## config.mk

```make
export PLATFORM = asap7
export DESIGN_NAME = wb_shared_bus_arbiter_flat
export DESIGN_NICKNAME = d
export VERILOG_FILES = /design/src/rtl/wb_arb_pkg.sv /design/src/rtl/wb_shared_bus_arbiter_if.sv /design/src/rtl/wb_arb_watchdog.sv /design/src/rtl/wb_shared_bus_arbiter.sv /design/src/flat_wrapper.sv
export SDC_FILE = /design/constraint.sdc
export NUM_CORES = 1
export LEC_CHECK = 0
export ABC_AREA = 0
export BUFFER_PORTS_ARGS = -buffer_cell BUFx2_ASAP7_75t_R
export CAP_MARGIN = 10
export CORE_AREA = 1 1 9.6 9.8
export CORNER = BC
export CTS_CLUSTER_DIAMETER = 10
export DETAILED_ROUTE_END_ITERATION = 8
export DIE_AREA = 0 0 10.6 10.8
export GPL_TIMING_DRIVEN = 0
export MAX_ROUTING_LAYER = M5
export PLACE_DENSITY = 0.81
export SYNTH_ARGS = -nofsm -noshare
export SYNTH_HDL_FRONTEND = slang
export SYNTH_HIERARCHICAL = 1
export SYNTH_MINIMUM_KEEP_SIZE = 0
export SYNTH_SLANG_ARGS = --single-unit
export TNS_END_PERCENT = 5
```

## constraint.sdc

```tcl
# times in ps, capacitances in fF
create_clock -name clk -period 333 [get_ports clk]
set_input_delay 66.6 -clock clk [delete_from_list [all_inputs] [get_ports clk]]
set_output_delay 66.6 -clock clk [all_outputs]
set_load 5 [all_outputs]
```

## src/rtl/wb_arb_pkg.sv

```systemverilog
// Shared types and constants for the two-master Wishbone arbiter.
//   arb_state_e  : arbiter ownership state (IDLE / OWN0 / OWN1)
//   TIMEOUT_DATA : read data returned to a master whose access was ended by the watchdog
//   GRANT_*      : one-hot grant encodings {m1,m0}
//   arbitrate()  : round-robin pick between the two cyc requests
package wb_arb_pkg;

    typedef enum logic [1:0] {
        IDLE = 2'd0,
        OWN0 = 2'd1,
        OWN1 = 2'd2
    } arb_state_e;

    localparam int unsigned WB_WIDTH     = 32;
    localparam logic [WB_WIDTH-1:0] TIMEOUT_DATA = 32'hDEAD_BEEF;

    localparam logic [1:0] GRANT_NONE = 2'b00;
    localparam logic [1:0] GRANT_M0   = 2'b01;
    localparam logic [1:0] GRANT_M1   = 2'b10;

    // Single requester wins outright; on a tie the master that did not own last wins.
    function automatic arb_state_e arbitrate(input logic cyc0, input logic cyc1,
                                             input logic last_m1);
        arb_state_e pick;
        pick = IDLE;
        if (cyc0 && cyc1) begin
            pick = last_m1 ? OWN0 : OWN1;
        end else if (cyc0) begin
            pick = OWN0;
        end else if (cyc1) begin
            pick = OWN1;
        end
        return pick;
    endfunction

endpackage

```

## src/rtl/wb_shared_bus_arbiter_if.sv

```systemverilog
// Classic Wishbone bus bundle used on every arbiter port.
//   cyc/stb/we/addr/wdata : request, driven by the bus master
//   rdata/ack             : response, driven by the bus slave
// Modports: master (drives the request), slave (drives the response).
interface wb_shared_bus_arbiter_if #(
    parameter int unsigned ADDR_WIDTH = 32,
    parameter int unsigned DATA_WIDTH = 32
);
    logic                  cyc;
    logic                  stb;
    logic                  we;
    logic [ADDR_WIDTH-1:0] addr;
    logic [DATA_WIDTH-1:0] wdata;
    logic [DATA_WIDTH-1:0] rdata;
    logic                  ack;

    modport master (output cyc, output stb, output we, output addr, output wdata,
                    input  rdata, input ack);

    modport slave  (input  cyc, input  stb, input  we, input  addr, input  wdata,
                    output rdata, output ack);
endinterface

```

## src/rtl/wb_arb_watchdog.sv

```systemverilog
// Slave-stall watchdog: counts consecutive cycles with run_i high and flags the
// cycle in which the count reaches TIMEOUT_CYCLES-1. The counter restarts after
// an expiry, when run_i drops, or on clear_i.
//   clk, rst_n  : clock, asynchronous active-low reset
//   run_i       : owner strobing with no slave ack this cycle
//   clear_i     : ownership is changing this cycle
//   expire_c_o  : combinational, high in the cycle the limit is reached
module wb_arb_watchdog #(
    parameter int unsigned TIMEOUT_CYCLES = 1024
) (
    input  logic clk,
    input  logic rst_n,
    input  logic run_i,
    input  logic clear_i,
    output logic expire_c_o
);

    localparam int unsigned CNT_W = (TIMEOUT_CYCLES > 2) ? $clog2(TIMEOUT_CYCLES) : 1;
    localparam logic [CNT_W-1:0] LIMIT = CNT_W'(TIMEOUT_CYCLES - 1);

    logic [CNT_W-1:0] count_q;
    logic [CNT_W-1:0] count_d;

    assign expire_c_o = run_i && (count_q == LIMIT);

    // Count stall cycles; any break in the stall restarts from zero.
    always_comb begin
        count_d = count_q;
        if (clear_i || !run_i || expire_c_o) begin
            count_d = '0;
        end else begin
            count_d = count_q + CNT_W'(1);
        end
    end

    always_ff @(posedge clk or negedge rst_n) begin
        if (!rst_n) begin
            count_q <= '0;
        end else begin
            count_q <= count_d;
        end
    end

endmodule

```

## src/rtl/wb_shared_bus_arbiter.sv

```systemverilog
// Two-master / one-slave classic Wishbone arbiter. Instruction fetch (m0) and
// load/store (m1) share one memory port; round-robin grant, held for the owner's
// whole cyc (burst lock). Grant takes effect one cycle after arbitration.
// Optional feature macro: WB_ARB_TIMEOUT_EN enables the slave-stall watchdog,
// which terminates a stalled access with TIMEOUT_DATA and sets sticky timeout_o.
//   clk, rst_n  : clock, asynchronous active-low reset
//   m0_bus      : master 0 (instruction) Wishbone port
//   m1_bus      : master 1 (data) Wishbone port
//   s_bus       : shared slave Wishbone port
//   grant_o     : one-hot current owner {m1,m0}, 2'b00 when idle
//   timeout_o   : sticky watchdog flag (0 when the watchdog is not built)
module wb_shared_bus_arbiter
    import wb_arb_pkg::*;
#(
    parameter int unsigned ADDR_WIDTH     = 32,
    parameter int unsigned DATA_WIDTH     = 32,
    parameter int unsigned TIMEOUT_CYCLES = 1024
) (
    input  logic                            clk,
    input  logic                            rst_n,
    wb_shared_bus_arbiter_if.slave          m0_bus,
    wb_shared_bus_arbiter_if.slave          m1_bus,
    wb_shared_bus_arbiter_if.master         s_bus,
    output logic [1:0]                      grant_o,
    output logic                            timeout_o
);

    arb_state_e state_q;
    arb_state_e state_d;
    logic       last_m1_q;
    logic       last_m1_d;
    logic       own_stb_c;
    logic       expire_c;

    // Next owner: arbitrate when idle or when the current owner has released cyc.
    always_comb begin
        state_d   = state_q;
        last_m1_d = last_m1_q;
        case (state_q)
            IDLE: state_d = arbitrate(m0_bus.cyc, m1_bus.cyc, last_m1_q);
            OWN0: if (!m0_bus.cyc) state_d = arbitrate(m0_bus.cyc, m1_bus.cyc, last_m1_q);
            OWN1: if (!m1_bus.cyc) state_d = arbitrate(m0_bus.cyc, m1_bus.cyc, last_m1_q);
            default: state_d = IDLE;
        endcase
        if (state_d != state_q) begin
            if (state_d == OWN0) last_m1_d = 1'b0;
            if (state_d == OWN1) last_m1_d = 1'b1;
        end
    end

    always_ff @(posedge clk or negedge rst_n) begin
        if (!rst_n) begin
            state_q   <= IDLE;
            last_m1_q <= 1'b1;
        end else begin
            state_q   <= state_d;
            last_m1_q <= last_m1_d;
        end
    end

    assign own_stb_c = ((state_q == OWN0) && m0_bus.stb) || ((state_q == OWN1) && m1_bus.stb);

`ifdef WB_ARB_TIMEOUT_EN
    logic timeout_q;
    logic timeout_d;

    wb_arb_watchdog #(
        .TIMEOUT_CYCLES (TIMEOUT_CYCLES)
    ) u_watchdog (
        .clk        (clk),
        .rst_n      (rst_n),
        .run_i      (own_stb_c && !s_bus.ack),
        .clear_i    (state_d != state_q),
        .expire_c_o (expire_c)
    );

    // Sticky flag; only reset clears it.
    always_comb begin
        timeout_d = timeout_q | expire_c;
    end

    always_ff @(posedge clk or negedge rst_n) begin
        if (!rst_n) begin
            timeout_q <= 1'b0;
        end else begin
            timeout_q <= timeout_d;
        end
    end

    assign timeout_o = timeout_q;
`else
    logic unused_timeout_cfg;

    assign unused_timeout_cfg = own_stb_c ^ (^32'(TIMEOUT_CYCLES));
    assign expire_c           = 1'b0;
    assign timeout_o          = 1'b0;
`endif

    // Bus steering from the registered owner; the non-owner sees no data and no ack.
    always_comb begin
        s_bus.cyc    = 1'b0;
        s_bus.stb    = 1'b0;
        s_bus.we     = 1'b0;
        s_bus.addr   = ADDR_WIDTH'(0);
        s_bus.wdata  = DATA_WIDTH'(0);
        m0_bus.rdata = DATA_WIDTH'(0);
        m0_bus.ack   = 1'b0;
        m1_bus.rdata = DATA_WIDTH'(0);
        m1_bus.ack   = 1'b0;
        grant_o      = GRANT_NONE;
        case (state_q)
            OWN0: begin
                grant_o      = GRANT_M0;
                s_bus.cyc    = m0_bus.cyc;
                s_bus.stb    = m0_bus.stb;
                s_bus.we     = m0_bus.we;
                s_bus.addr   = m0_bus.addr;
                s_bus.wdata  = m0_bus.wdata;
                m0_bus.rdata = s_bus.rdata;
                m0_bus.ack   = s_bus.ack && m0_bus.stb;
                if (expire_c) begin
                    m0_bus.rdata = DATA_WIDTH'(TIMEOUT_DATA);
                    m0_bus.ack   = 1'b1;
                end
            end
            OWN1: begin
                grant_o      = GRANT_M1;
                s_bus.cyc    = m1_bus.cyc;
                s_bus.stb    = m1_bus.stb;
                s_bus.we     = m1_bus.we;
                s_bus.addr   = m1_bus.addr;
                s_bus.wdata  = m1_bus.wdata;
                m1_bus.rdata = s_bus.rdata;
                m1_bus.ack   = s_bus.ack && m1_bus.stb;
                if (expire_c) begin
                    m1_bus.rdata = DATA_WIDTH'(TIMEOUT_DATA);
                    m1_bus.ack   = 1'b1;
                end
            end
            default: ;
        endcase
        // A timed-out access is withdrawn from the slave in the expiry cycle.
        if (expire_c) begin
            s_bus.cyc = 1'b0;
            s_bus.stb = 1'b0;
        end
    end

endmodule

```

## src/flat_wrapper.sv

```systemverilog
// flat-port wrapper written by rule: the top's interface ports become plain ports
module wb_shared_bus_arbiter_flat import wb_arb_pkg::*;
#(
    parameter int unsigned ADDR_WIDTH     = 32,
    parameter int unsigned DATA_WIDTH     = 32,
    parameter int unsigned TIMEOUT_CYCLES = 1024
)
  (clk, rst_n, grant_o, timeout_o, m0_bus_cyc, m0_bus_stb, m0_bus_we, m0_bus_addr, m0_bus_wdata, m0_bus_rdata, m0_bus_ack, m1_bus_cyc, m1_bus_stb, m1_bus_we, m1_bus_addr, m1_bus_wdata, m1_bus_rdata, m1_bus_ack, s_bus_cyc, s_bus_stb, s_bus_we, s_bus_addr, s_bus_wdata, s_bus_rdata, s_bus_ack);
  wb_shared_bus_arbiter_if #(.ADDR_WIDTH(ADDR_WIDTH), .DATA_WIDTH(DATA_WIDTH)) m0_bus_i ();
  wb_shared_bus_arbiter_if #(.ADDR_WIDTH(ADDR_WIDTH), .DATA_WIDTH(DATA_WIDTH)) m1_bus_i ();
  wb_shared_bus_arbiter_if #(.ADDR_WIDTH(ADDR_WIDTH), .DATA_WIDTH(DATA_WIDTH)) s_bus_i ();
  input  logic clk;
  input  logic rst_n;
  output logic [1:0] grant_o;
  output logic timeout_o;
  input wire logic [$bits(m0_bus_i.cyc)-1:0] m0_bus_cyc;
  input wire logic [$bits(m0_bus_i.stb)-1:0] m0_bus_stb;
  input wire logic [$bits(m0_bus_i.we)-1:0] m0_bus_we;
  input wire logic [$bits(m0_bus_i.addr)-1:0] m0_bus_addr;
  input wire logic [$bits(m0_bus_i.wdata)-1:0] m0_bus_wdata;
  output wire logic [$bits(m0_bus_i.rdata)-1:0] m0_bus_rdata;
  output wire logic [$bits(m0_bus_i.ack)-1:0] m0_bus_ack;
  input wire logic [$bits(m1_bus_i.cyc)-1:0] m1_bus_cyc;
  input wire logic [$bits(m1_bus_i.stb)-1:0] m1_bus_stb;
  input wire logic [$bits(m1_bus_i.we)-1:0] m1_bus_we;
  input wire logic [$bits(m1_bus_i.addr)-1:0] m1_bus_addr;
  input wire logic [$bits(m1_bus_i.wdata)-1:0] m1_bus_wdata;
  output wire logic [$bits(m1_bus_i.rdata)-1:0] m1_bus_rdata;
  output wire logic [$bits(m1_bus_i.ack)-1:0] m1_bus_ack;
  output wire logic [$bits(s_bus_i.cyc)-1:0] s_bus_cyc;
  output wire logic [$bits(s_bus_i.stb)-1:0] s_bus_stb;
  output wire logic [$bits(s_bus_i.we)-1:0] s_bus_we;
  output wire logic [$bits(s_bus_i.addr)-1:0] s_bus_addr;
  output wire logic [$bits(s_bus_i.wdata)-1:0] s_bus_wdata;
  input wire logic [$bits(s_bus_i.rdata)-1:0] s_bus_rdata;
  input wire logic [$bits(s_bus_i.ack)-1:0] s_bus_ack;
  assign m0_bus_i.cyc = m0_bus_cyc;
  assign m0_bus_i.stb = m0_bus_stb;
  assign m0_bus_i.we = m0_bus_we;
  assign m0_bus_i.addr = m0_bus_addr;
  assign m0_bus_i.wdata = m0_bus_wdata;
  assign m0_bus_rdata = m0_bus_i.rdata;
  assign m0_bus_ack = m0_bus_i.ack;
  assign m1_bus_i.cyc = m1_bus_cyc;
  assign m1_bus_i.stb = m1_bus_stb;
  assign m1_bus_i.we = m1_bus_we;
  assign m1_bus_i.addr = m1_bus_addr;
  assign m1_bus_i.wdata = m1_bus_wdata;
  assign m1_bus_rdata = m1_bus_i.rdata;
  assign m1_bus_ack = m1_bus_i.ack;
  assign s_bus_cyc = s_bus_i.cyc;
  assign s_bus_stb = s_bus_i.stb;
  assign s_bus_we = s_bus_i.we;
  assign s_bus_addr = s_bus_i.addr;
  assign s_bus_wdata = s_bus_i.wdata;
  assign s_bus_i.rdata = s_bus_rdata;
  assign s_bus_i.ack = s_bus_ack;
  wb_shared_bus_arbiter #(.ADDR_WIDTH(ADDR_WIDTH), .DATA_WIDTH(DATA_WIDTH), .TIMEOUT_CYCLES(TIMEOUT_CYCLES)) u_core (.clk(clk), .rst_n(rst_n), .m0_bus(m0_bus_i), .m1_bus(m1_bus_i), .s_bus(s_bus_i), .grant_o(grant_o), .timeout_o(timeout_o));
endmodule
```

; After elaboration in Yosys (flattened, before gate mapping)
; Cells that the tools add are included.
[word_totals]
ff_bits = 3
word_cells = 35
[op_classes]
n_reduce_logical = 6
n_mux = 22
eq_ne = 5
[ops]
columns = op, count
row1 = $pmux W32 S2, 2
row2 = $mux W32, 2
row3 = $mux W2, 8
row4 = $pmux W1 S2, 3
row5 = $pmux W2 S3, 1
row6 = $mux W1, 5
row7 = $eq A2 B1 Y1 const B, 2
row8 = $eq A2 B2 Y1 const B, 2
row9 = $pmux W2 S2, 1
row10 = $logic_and A1 B1 Y1, 3
row11 = $logic_not A2 Y1, 1
row12 = $ne A2 B2 Y1, 1
row13 = $reduce_and A2 Y1, 1
row14 = $reduce_bool A2 Y1, 1

; Depth between registers and ports, before layout
; Gate-level depths: netlist (run 1).
[depth]
ltp_word = 7
depth_mapped = 6
ltp_nobuf = 3

; Worst setup path after synthesis (run 1)
; Ideal clock, no wire load.
[synth_path]
kind = reg-to-output
from = reg u_core.state_q[1]
to = out s_bus_addr[13]
path_stages_with_launch = 6
arrival_time_ps = 135.4
path_slack_ps = 131.0
required_time_ps = 266.4
path_cell_list = DFFASRHQNx1 > BUFx6f > AND2x4 > BUFx3 > BUFx3 > AO22x2
[synth_via]
elab_chain_cells = 2
word_cells_on_any_way = 3
classes_between = eq/ne: 2 / mux: 1
[synth_lines]
columns = element, line
row1 = "start, declared", wb_shared_bus_arbiter.sv:28  ; arb_state_e state_q;
row2 = "start signal, assigned", wb_shared_bus_arbiter.sv:56  ; state_q <= state_d;
row3 = $eq A2 B2 Y1 or $eq A2 B1 Y1 (tied branches), --
row4 = $pmux W32 S2 *, wb_shared_bus_arbiter.sv:111  ; case (state_q)
row5 = "end, declared", flat_wrapper.sv:33  ; output wire logic [$bits(s_bus_i.addr)-1:0] s_bus_addr;
; Every way passes the cells marked *; elsewhere a longest branch is shown, timed or not.

; Worst setup path after layout (run 1)
[layout_path]
from = reg u_core.state_q[1]
to = out s_bus_addr[15]
; The elaborated chain is that of the path after synthesis.

==> results of run 1 <==
-- per-stage QoR --
stage / cell area, sq um / hold slack, ps
after CTS: 44.4 / 34.3
after global routing: 44.4 / 35.1
final: 44.4 / 34.7
after global placement: 44.1 / 54.2
after detailed placement: 44.1 / 55.7
after floorplan: 20.2 / 40.8
-- per-layer routing --
layer | up-vias | wire length, um | track usage (%)
M7 | - | 0 | -
M6 | 0 | 0 | -
M5 | 0 | 133 | 6.80
M4 | 148 | 241 | 8.84
M3 | 408 | 477 | 21.6
M2 | 1666 | 387 | 24.2
M1 | 1333 | - | -
-- path summary, 6_finish.rpt --
path	endpoint	slack [ps]	depth (start not counted)
max in group asynchronous	u_core/last_m1_q$_DFFE_PN1P_	281	1
min in group clk	u_core/state_q[1]$_DFF_PN0_	54	2
worst min-delay path	u_core/state_q[1]$_DFF_PN0_	35	1
worst min register to register	u_core/last_m1_q$_DFFE_PN1P_	56	2
worst max-delay path	s_bus_addr[15]	78	6
worst max register to register	u_core/state_q[0]$_DFF_PN0_	208	4
-- worst register-to-register path: cells and delay by family, from the launching register on --
family | cells | stage delay (ps)
flip-flops | 1 | 45
buffers and inverters | 1 | 24
AND/OR/NAND/NOR | 2 | 26
AO/OA/AOI/OAI | 1 | 17
-- area by class of cell --
| class | count | area share (%) |
|---|---|---|
| plain buffers | 29 | 5.97 |
| clock buffers | 4 | 0.656 |
| inverters | 3 | 0.459 |
| multi-input cells | 145 | 36.0 |
| flip-flops and latches | 3 | 2.56 |
| well taps | 64 | 4.20 |
| tie cells | 4 | 0.394 |
| repair buffers | 303 | 49.7 |
-- synthesized netlist by cell type --
master | instances | share of area, %
AND3x1 | 66 | 29
BUFx6f | 1 | 0.73
AO22x2 | 10 | 7.3
BUFx4f | 1 | 0.58
AND2x4 | 2 | 1.5
NAND2x1 | 2 | 0.87
OA21x2 | 2 | 1.0
DFFASRHQNx1 | 3 | 5.7
AO21x1 | 1 | 0.44
AO221x1 | 1 | 0.73
BUFx3 | 3 | 1.3
INVx1 | 1 | 0.22
AO22x1 | 58 | 38
NOR2x1 | 1 | 0.44
TIEHIx1 | 1 | 0.22
INVx2 | 1 | 0.29
TIELOx1 | 1 | 0.22
BUFx2 | 22 | 8.0
INVx5 | 1 | 0.51
AND2x2 | 2 | 0.87
BUFx12f | 2 | 2.6
-- cell families (layout without fill, tap and decap cells) --
logic type / Yosys count / in the layout / share of synthesized area [%]
AO/OA/AOI/OAI: 72 / 72 / 47.3
AND/OR/NAND/NOR: 73 / 73 / 32.4
buffers and inverters: 32 / 339 / 14.2
flip-flops: 3 / 3 / 5.66
other: 2 / 4 / 0.435
-- power breakdown --
group	leakage, nW	switching [mW]	internal, mW
clock	0.174	0.00707	0.0157
combinational	25.4	0.236	0.174
sequential	0.348	0.00233	0.0146
total	25.9	0.245	0.204
-- sequential cells by signal, summed over array words and instances (netlist names) --
name,flops
u_core/last_m1_q,1
u_core/state_q,2
==> flow_metrics.tcl, run 1 <==
set metrics [dict create \
    routed_wl_um 1240 \
    seq_area_sq_um 1.14 \
    postCtsSetupRepairBufs 0 \
    maxSlewHeadroom_pct 90.4 \
    setup_violations 0 \
    grt_pass1_wl_um 1770 \
    yosys_warnings 33 \
    cts_tree "built" \
    status "finished clean" \
    drt_iter0_drc 54 \
    fin_tns_setup_ps 0 \
    route.vias.total 3555 \
    crit_path_end_kind "output port" \
    fp.dieW_um 10.6 \
    top_level_ports 305 \
    cp-startpoint "u_core/state_q[1]$_DFF_PN0_" \
    multiInputGateArea_sq_um 16.0 \
    mostFrequentLayoutCells "329 x BUFx2, 66 x AND3x1, 58 x AO22x1" \
    dieArea_sq_um 114 \
    path_max_fanout 10 \
    dp.cells 551 \
    crit_chain "BUFx6f -> AND2x4 -> BUFx3 -> BUFx3 -> AO22x2 -> BUFx2" \
    final_common_cell "BUFx2" \
    die_h_um 10.8 \
    clockRootBuffer "BUFx2" \
    syn_area_sq_um 20.1 \
    drive_above_1_share_pct 72.1 \
    fmax_mhz 3930 \
    initial_core_util_pct 27.3 \
    reg2reg_from "u_core/state_q[0]$_DFF_PN0_" \
    clock_sinks 3 \
    maxCapViolCount 0 \
    syn_area_per_cell_sq_um 0.110 \
    ir_drop_uv 1790 \
    layout_setup_ws_ps 78.3 \
    final_nets 661 \
    core_sq_um 73.7 \
    p_leak_nw 25.9 \
    wire_per_inst_um 2.23 \
    cp.arrival_ps 188 \
    route.detailed.drc 0 \
    clk_path_buf_depth 2 \
    path_clk_slew_ps 7 \
    post_cts_resized 0 \
    p_per_area_nw_per_um2 10100 \
    seq_area_frac_synth_pct 5.66 \
    pre_cts_ws_ps 108 \
    area_delta_synth_final_pct 121 \
    total_power_mw 0.449 \
    critical-path-top-delay-family "buffers and inverters" \
    dr.pass1.iters 4 \
    critPathBufInv 4 \
    antenna_cells 0 \
    place.port_buffers 303 \
    grt_max_degree 11 \
    drv_slew 0 \
    ys_ff_latch 3 \
    rows 32 \
    worst_pin_slew_ps 30.8 \
    min_path_type "in2async" \
    grt_pass1_vias 3504 \
    clock_latency_ps 25 \
    cts_made_buffers 3 \
    ctsHoldBuffers 0 \
    cp_data_required_time_ps 266 \
    finClkSkew_ps 0.833 \
    globalplace.congestion 0.699 \
    stdcell_count 555 \
    cp-start-kind "flop" \
    grt_overflow 0 \
    grtUsageTotal_pct 16.1 \
    hold_viol_final 0 \
    synth_cell_type_count 21 \
    rsz0062_at_grt "no" \
    fin_crit_ps 255 \
    crit_top_cell "BUFx3" \
    vias_per_cell 6.41 \
    fill_cells 449 \
    synthCells 182 \
    antenna_left 0 \
    dp_hpwl_um 1090 \
    htree_levels 1 \
    final_core_util_pct 60.3 \
    critPathSlowestCell "DFFASRHQNx1" \
    crit_type "reg2out" \
    period_share_pct 76.5 \
    cp_slowest_stage_delay_ps 41 \
]
Note: power is estimated with default switching activity, not from simulation.
==> run 2, diff against run 1 <==
CORE_AREA = not set   (was 1 1 9.6 9.8)
CORE_UTILIZATION = 28   (was not set)
DIE_AREA = not set   (was 0 0 10.6 10.8)
PLACE_DENSITY = 0.83   (was 0.81)
clock period = 235 ps   (was 333 ps; I/O delays follow)
==> flow_metrics.tcl, run 2 (same netlist as run 1, synthesis figures left out) <==
set metrics [dict create \
    globalplace.congestion 0.651 \
    grt_max_degree 11 \
    p_leak_nw 26.3 \
    path_max_fanout 10 \
    rows 31 \
    cp_slowest_stage_delay_ps 41 \
    crit_type "reg2out" \
    mostFrequentLayoutCells "320 x BUFx2, 66 x AND3x1, 58 x AO22x1" \
    place.port_buffers 303 \
    path_clk_slew_ps 7 \
    pre_cts_ws_ps 30.7 \
    drv_slew 0 \
    power_frac_comb_pct 91.2 \
    min_path_type "in2async" \
    m2_length_um 368 \
    core_sq_um 70.5 \
    vias_per_cell 6.36 \
    pwr-share-seq_pct 3.8 \
    cp_data_required_time_ps 188 \
    critical-path-top-delay-family "buffers and inverters" \
    route.vias.total 3526 \
    clock_sinks 3 \
    cts_tree "built" \
    crit_top_cell "BUFx12f" \
    clk_path_buf_depth 2 \
    maxSlewHeadroom_pct 90.0 \
    crit_path_end_kind "output port" \
    grt_pass1_wl_um 1700 \
    antenna_cells 0 \
    largest_register_ffs 2 \
    p_per_area_nw_per_um2 14300 \
    final_nets 662 \
    grt_pass1_vias 3494 \
    top_level_ports 305 \
    p_sw_share_pct 53.9 \
    area_delta_synth_final_pct 122 \
    fp.dieW_um 10.5 \
    clock_latency_ps 25 \
    htree_levels 1 \
    final_core_util_pct 63.3 \
    hold_viol_final 0 \
    critPathBufInv 5 \
    final_common_cell "BUFx2" \
    top_layer "M5" \
    intPower_mw 0.295 \
    fin_crit_ps 228 \
    setup_violations 0 \
    cp-startpoint "u_core/state_q[1]$_DFF_PN0_" \
    layout_setup_ws_ps 6.67 \
    drt_iter0_drc 100 \
    initial_core_util_pct 28.5 \
    worst_pin_slew_ps 32.1 \
    maxCapViolCount 0 \
    grt_overflow 0 \
    top_regs "u_core/state_q (2), u_core/last_m1_q (1)" \
    clkPwrFrac_pct 5.0 \
    antenna_left 0 \
    dr.pass1.iters 4 \
    reg2reg_from "u_core/state_q[1]$_DFF_PN0_" \
    period_share_pct 97.2 \
    route.detailed.drc 0 \
    ir_drop_uv 2530 \
    critPathSlowestCell "DFFASRHQNx1" \
    die_h_um 10.5 \
    finClkSkew_ps 0.823 \
    m4_length_um 206 \
    largest-register "u_core/state_q" \
    wl_m3_um 430 \
    fmax_mhz 4380 \
    cts_made_buffers 3 \
    dieArea_sq_um 110 \
    dp_hpwl_um 1030 \
    rsz0062_at_grt "no" \
    crit_chain "BUFx6f -> INVx5 -> AND2x4 -> BUFx12f -> BUFx12f -> AO22x2 -> BUFx2" \
    power_switching_mw 0.345 \
    grtUsageTotal_pct 15.6 \
    routed_wl_um 1150 \
    cp-start-kind "flop" \
    clockRootBuffer "BUFx2" \
    fin_tns_setup_ps 0 \
    wire_per_inst_um 2.07 \
    status "finished clean" \
    cp.arrival_ps 181 \
    drive_above_1_share_pct 72.2 \
    ctsHoldBuffers 0 \
]
[run 2: cell types whose count changed in the layout (fill, tap and decap cells not counted), sizes merged]
cell	previous run	this run
BUF	336	337
[run 2: what timing repair did]
action,in CTS,in global routing
setup buffers,0,2
hold endpoints to repair,0,0
gates resized for setup,0,10
setup endpoints to repair,0,10
[run 2: area by class of cell]
cell class | instances | area [sq um]
repair buffers | 305 | 22.4
plain buffers | 28 | 2.62
well taps | 62 | 1.81
multi-input cells | 145 | 16.0
tie cells | 4 | 0.175
fillers | 434 | 25.9
inverters | 3 | 0.204
flip-flops and latches | 3 | 1.14
clock buffers | 4 | 0.292
[run 2: power groups by stage]
stage               combinational (mW)  sequential, mW  clock [mW]
global placement                 0.576          0.0241           0
floorplan                        0.375          0.0237           0
detailed placement               0.579          0.0242           0
finish                           0.583          0.0243      0.0321
global route                     0.603          0.0245      0.0347
CTS                              0.580          0.0240      0.0327
[run 2: worst reg2reg max path: stages, from the launching register on]
cell and delay [ps]:
DFFASRHQNx1 41, BUFx6f 19, BUFx3 16, AND2x2 14, AO221x1 21, NAND2x1 8
[run 2: path summary, 6_finish.rpt]
kind	to	slack [ps]	cells after the start
min in group clk	u_core/state_q[1]$_DFF_PN0_	35	2
max in group asynchronous	u_core/last_m1_q$_DFFE_PN1P_	202	1
worst max-delay path	s_bus_addr[20]	7	7
worst min register to register	u_core/last_m1_q$_DFFE_PN1P_	57	2
worst max register to register	u_core/last_m1_q$_DFFE_PN1P_	103	5
worst min-delay path	u_core/state_q[0]$_DFF_PN0_	15	1
[run 2: metal layers]
metal | vias to the layer above | track usage, %
M1 | 1335 | -
M2 | 1625 | 24.5
M3 | 412 | 19.7
M4 | 154 | 7.46
M5 | 0 | 8.11
M6 | 0 | -
M7 | - | -
[run 2: metrics by stage]
| step | hold WS [ps] | instances | instance area, sq um | power, mW |
|---|---|---|---|---|
| after floorplan | 21.2 | 184 | 20.2 | 0.399 |
| after global placement | 42.7 | 549 | 44.1 | 0.600 |
| after detailed placement | 43.4 | 549 | 44.1 | 0.603 |
| after CTS | 15.1 | 553 | 44.4 | 0.636 |
| after global routing | 13.9 | 554 | 44.6 | 0.662 |
| final | 15.3 | 554 | 44.6 | 0.640 |
==> run 3, diff against run 2 <==
CORE_ASPECT_RATIO = 1.1   (was not set)
==> flow_metrics.tcl, run 3 (same netlist as run 1, synthesis figures left out) <==
set metrics [dict create \
    dp_hpwl_um 1100 \
    htree_levels 1 \
    period_share_pct 98.5 \
    whs_ps 14.1 \
    total_power_mw 0.643 \
    vias_per_cell 6.51 \
    p_per_area_nw_per_um2 14400 \
    cts_tree "built" \
    clk_path_buf_depth 2 \
    grt_pass1_vias 3471 \
    critical-path-top-delay-family "buffers and inverters" \
    die_h_um 10.9 \
    cts_made_buffers 3 \
    seq_area_sq_um 1.14 \
    clockRootBuffer "BUFx2" \
    largest_register_ffs 2 \
    grt_pass1_wl_um 1810 \
    cp_data_required_time_ps 188 \
    place_area_sq_um 44.1 \
    antenna_cells 0 \
    r2r_end "u_core/state_q[0]$_DFF_PN0_" \
    path_max_fanout 10 \
    p_leak_nw 26.1 \
    final_nets 663 \
    drv_slew 0 \
    top_regs "u_core/state_q (2), u_core/last_m1_q (1)" \
    routed_wl_um 1250 \
    crit_path_end_kind "output port" \
    clock_latency_ps 26 \
    status "finished clean" \
    route.vias.total 3628 \
    area_delta_synth_final_pct 122 \
    top_level_ports 305 \
    dr.pass1.iters 4 \
    critPathBufInv 4 \
    antenna_left 0 \
    final_area_sq_um 44.7 \
    drt_iter0_drc 110 \
    final_core_util_pct 64.2 \
    fin_crit_ps 231 \
    rrSetupSlack_ps 111 \
    stdcell_count 557 \
    worst_pin_slew_ps 33.8 \
    ctsHoldBuffers 0 \
    globalplace.congestion 0.671 \
    min_path_type "in2async" \
    multiInputGateArea_sq_um 16.0 \
    layout_setup_ws_ps 3.61 \
    dieArea_sq_um 110 \
    maxSlewHeadroom_pct 89.4 \
    hold_viol_final 0 \
    dp.cells 551 \
    drive_above_1_share_pct 72.2 \
    crit_chain "BUFx6f -> AND2x4 -> BUFx12f -> BUFx12f -> AO22x2 -> BUFx2" \
    crit_top_cell "BUFx12f" \
    mostFrequentLayoutCells "329 x BUFx2, 66 x AND3x1, 58 x AO22x1" \
    rows 32 \
    route.detailed.drc 0 \
    ir_drop_uv 2270 \
    critPathSlowestCell "DFFASRHQNx1" \
    path_clk_slew_ps 8 \
    r2r_cells 4 \
    pre_cts_ws_ps 30.5 \
    fp.dieW_um 10.1 \
    wire_per_inst_um 2.24 \
    final_common_cell "BUFx2" \
    maxCapViolCount 0 \
    grt_overflow 0 \
    grtUsageTotal_pct 16.8 \
    cp.arrival_ps 184 \
    reg2reg_from "u_core/state_q[0]$_DFF_PN0_" \
    largest-register "u_core/state_q" \
    cp-start-kind "flop" \
    grt_max_degree 11 \
    fmax_mhz 4320 \
    cp_slowest_stage_delay_ps 47 \
    core_sq_um 69.5 \
    fill_cells 401 \
    initial_core_util_pct 28.9 \
    fin_tns_setup_ps 0 \
    finClkSkew_ps 1.20 \
    clock_sinks 3 \
    crit_type "reg2out" \
    place.port_buffers 303 \
    setup_violations 0 \
]
## run 3: cell count changes in the layout (fill, tap and decap cells not counted), sizes merged
cell  before  now
BUF      337  338
## run 3: layer usage
layer	track usage (%)	vias up	wire length, um
M1	-	1337	-
M2	26.0	1709	380
M3	22.7	422	502
M4	7.27	160	232
M5	8.07	0	134
M6	-	0	0
M7	-	-	0
## run 3: repair_timing
item | in CTS | in global routing
setup endpoints to repair | 0 | 10
gates resized for setup | 0 | 1
setup buffers | 0 | 3
## run 3: where the power goes
group,internal [mW],switching (mW),leakage [nW]
combinational,0.250,0.337,25.6
sequential,0.0207,0.00347,0.348
clock,0.0222,0.0109,0.174
total,0.293,0.351,26.1
## run 3: worst max-delay path by stage
stage / startpoint / endpoint / slack (ps) / cells after the start
after floorplan: u_core/state_q[1]$_DFF_PN0_ / s_bus_addr[13] / 53 / 5
after global placement: u_core/state_q[0]$_DFF_PN0_ / s_bus_addr[14] / 30 / 6
after detailed placement: u_core/state_q[0]$_DFF_PN0_ / s_bus_addr[14] / 30 / 6
after CTS: u_core/state_q[0]$_DFF_PN0_ / s_bus_addr[22] / 2 / 6
after global routing: u_core/state_q[0]$_DFF_PN0_ / s_bus_addr[14] / -0.6 / 6
final: u_core/state_q[0]$_DFF_PN0_ / s_bus_addr[14] / 4 / 6
## run 3: cell type report
type	instances	area share, %
repair buffers	306	50.0
multi-input cells	145	35.8
plain buffers	28	5.88
well taps	64	4.18
flip-flops and latches	3	2.55
clock buffers	4	0.653
inverters	3	0.457
tie cells	4	0.392
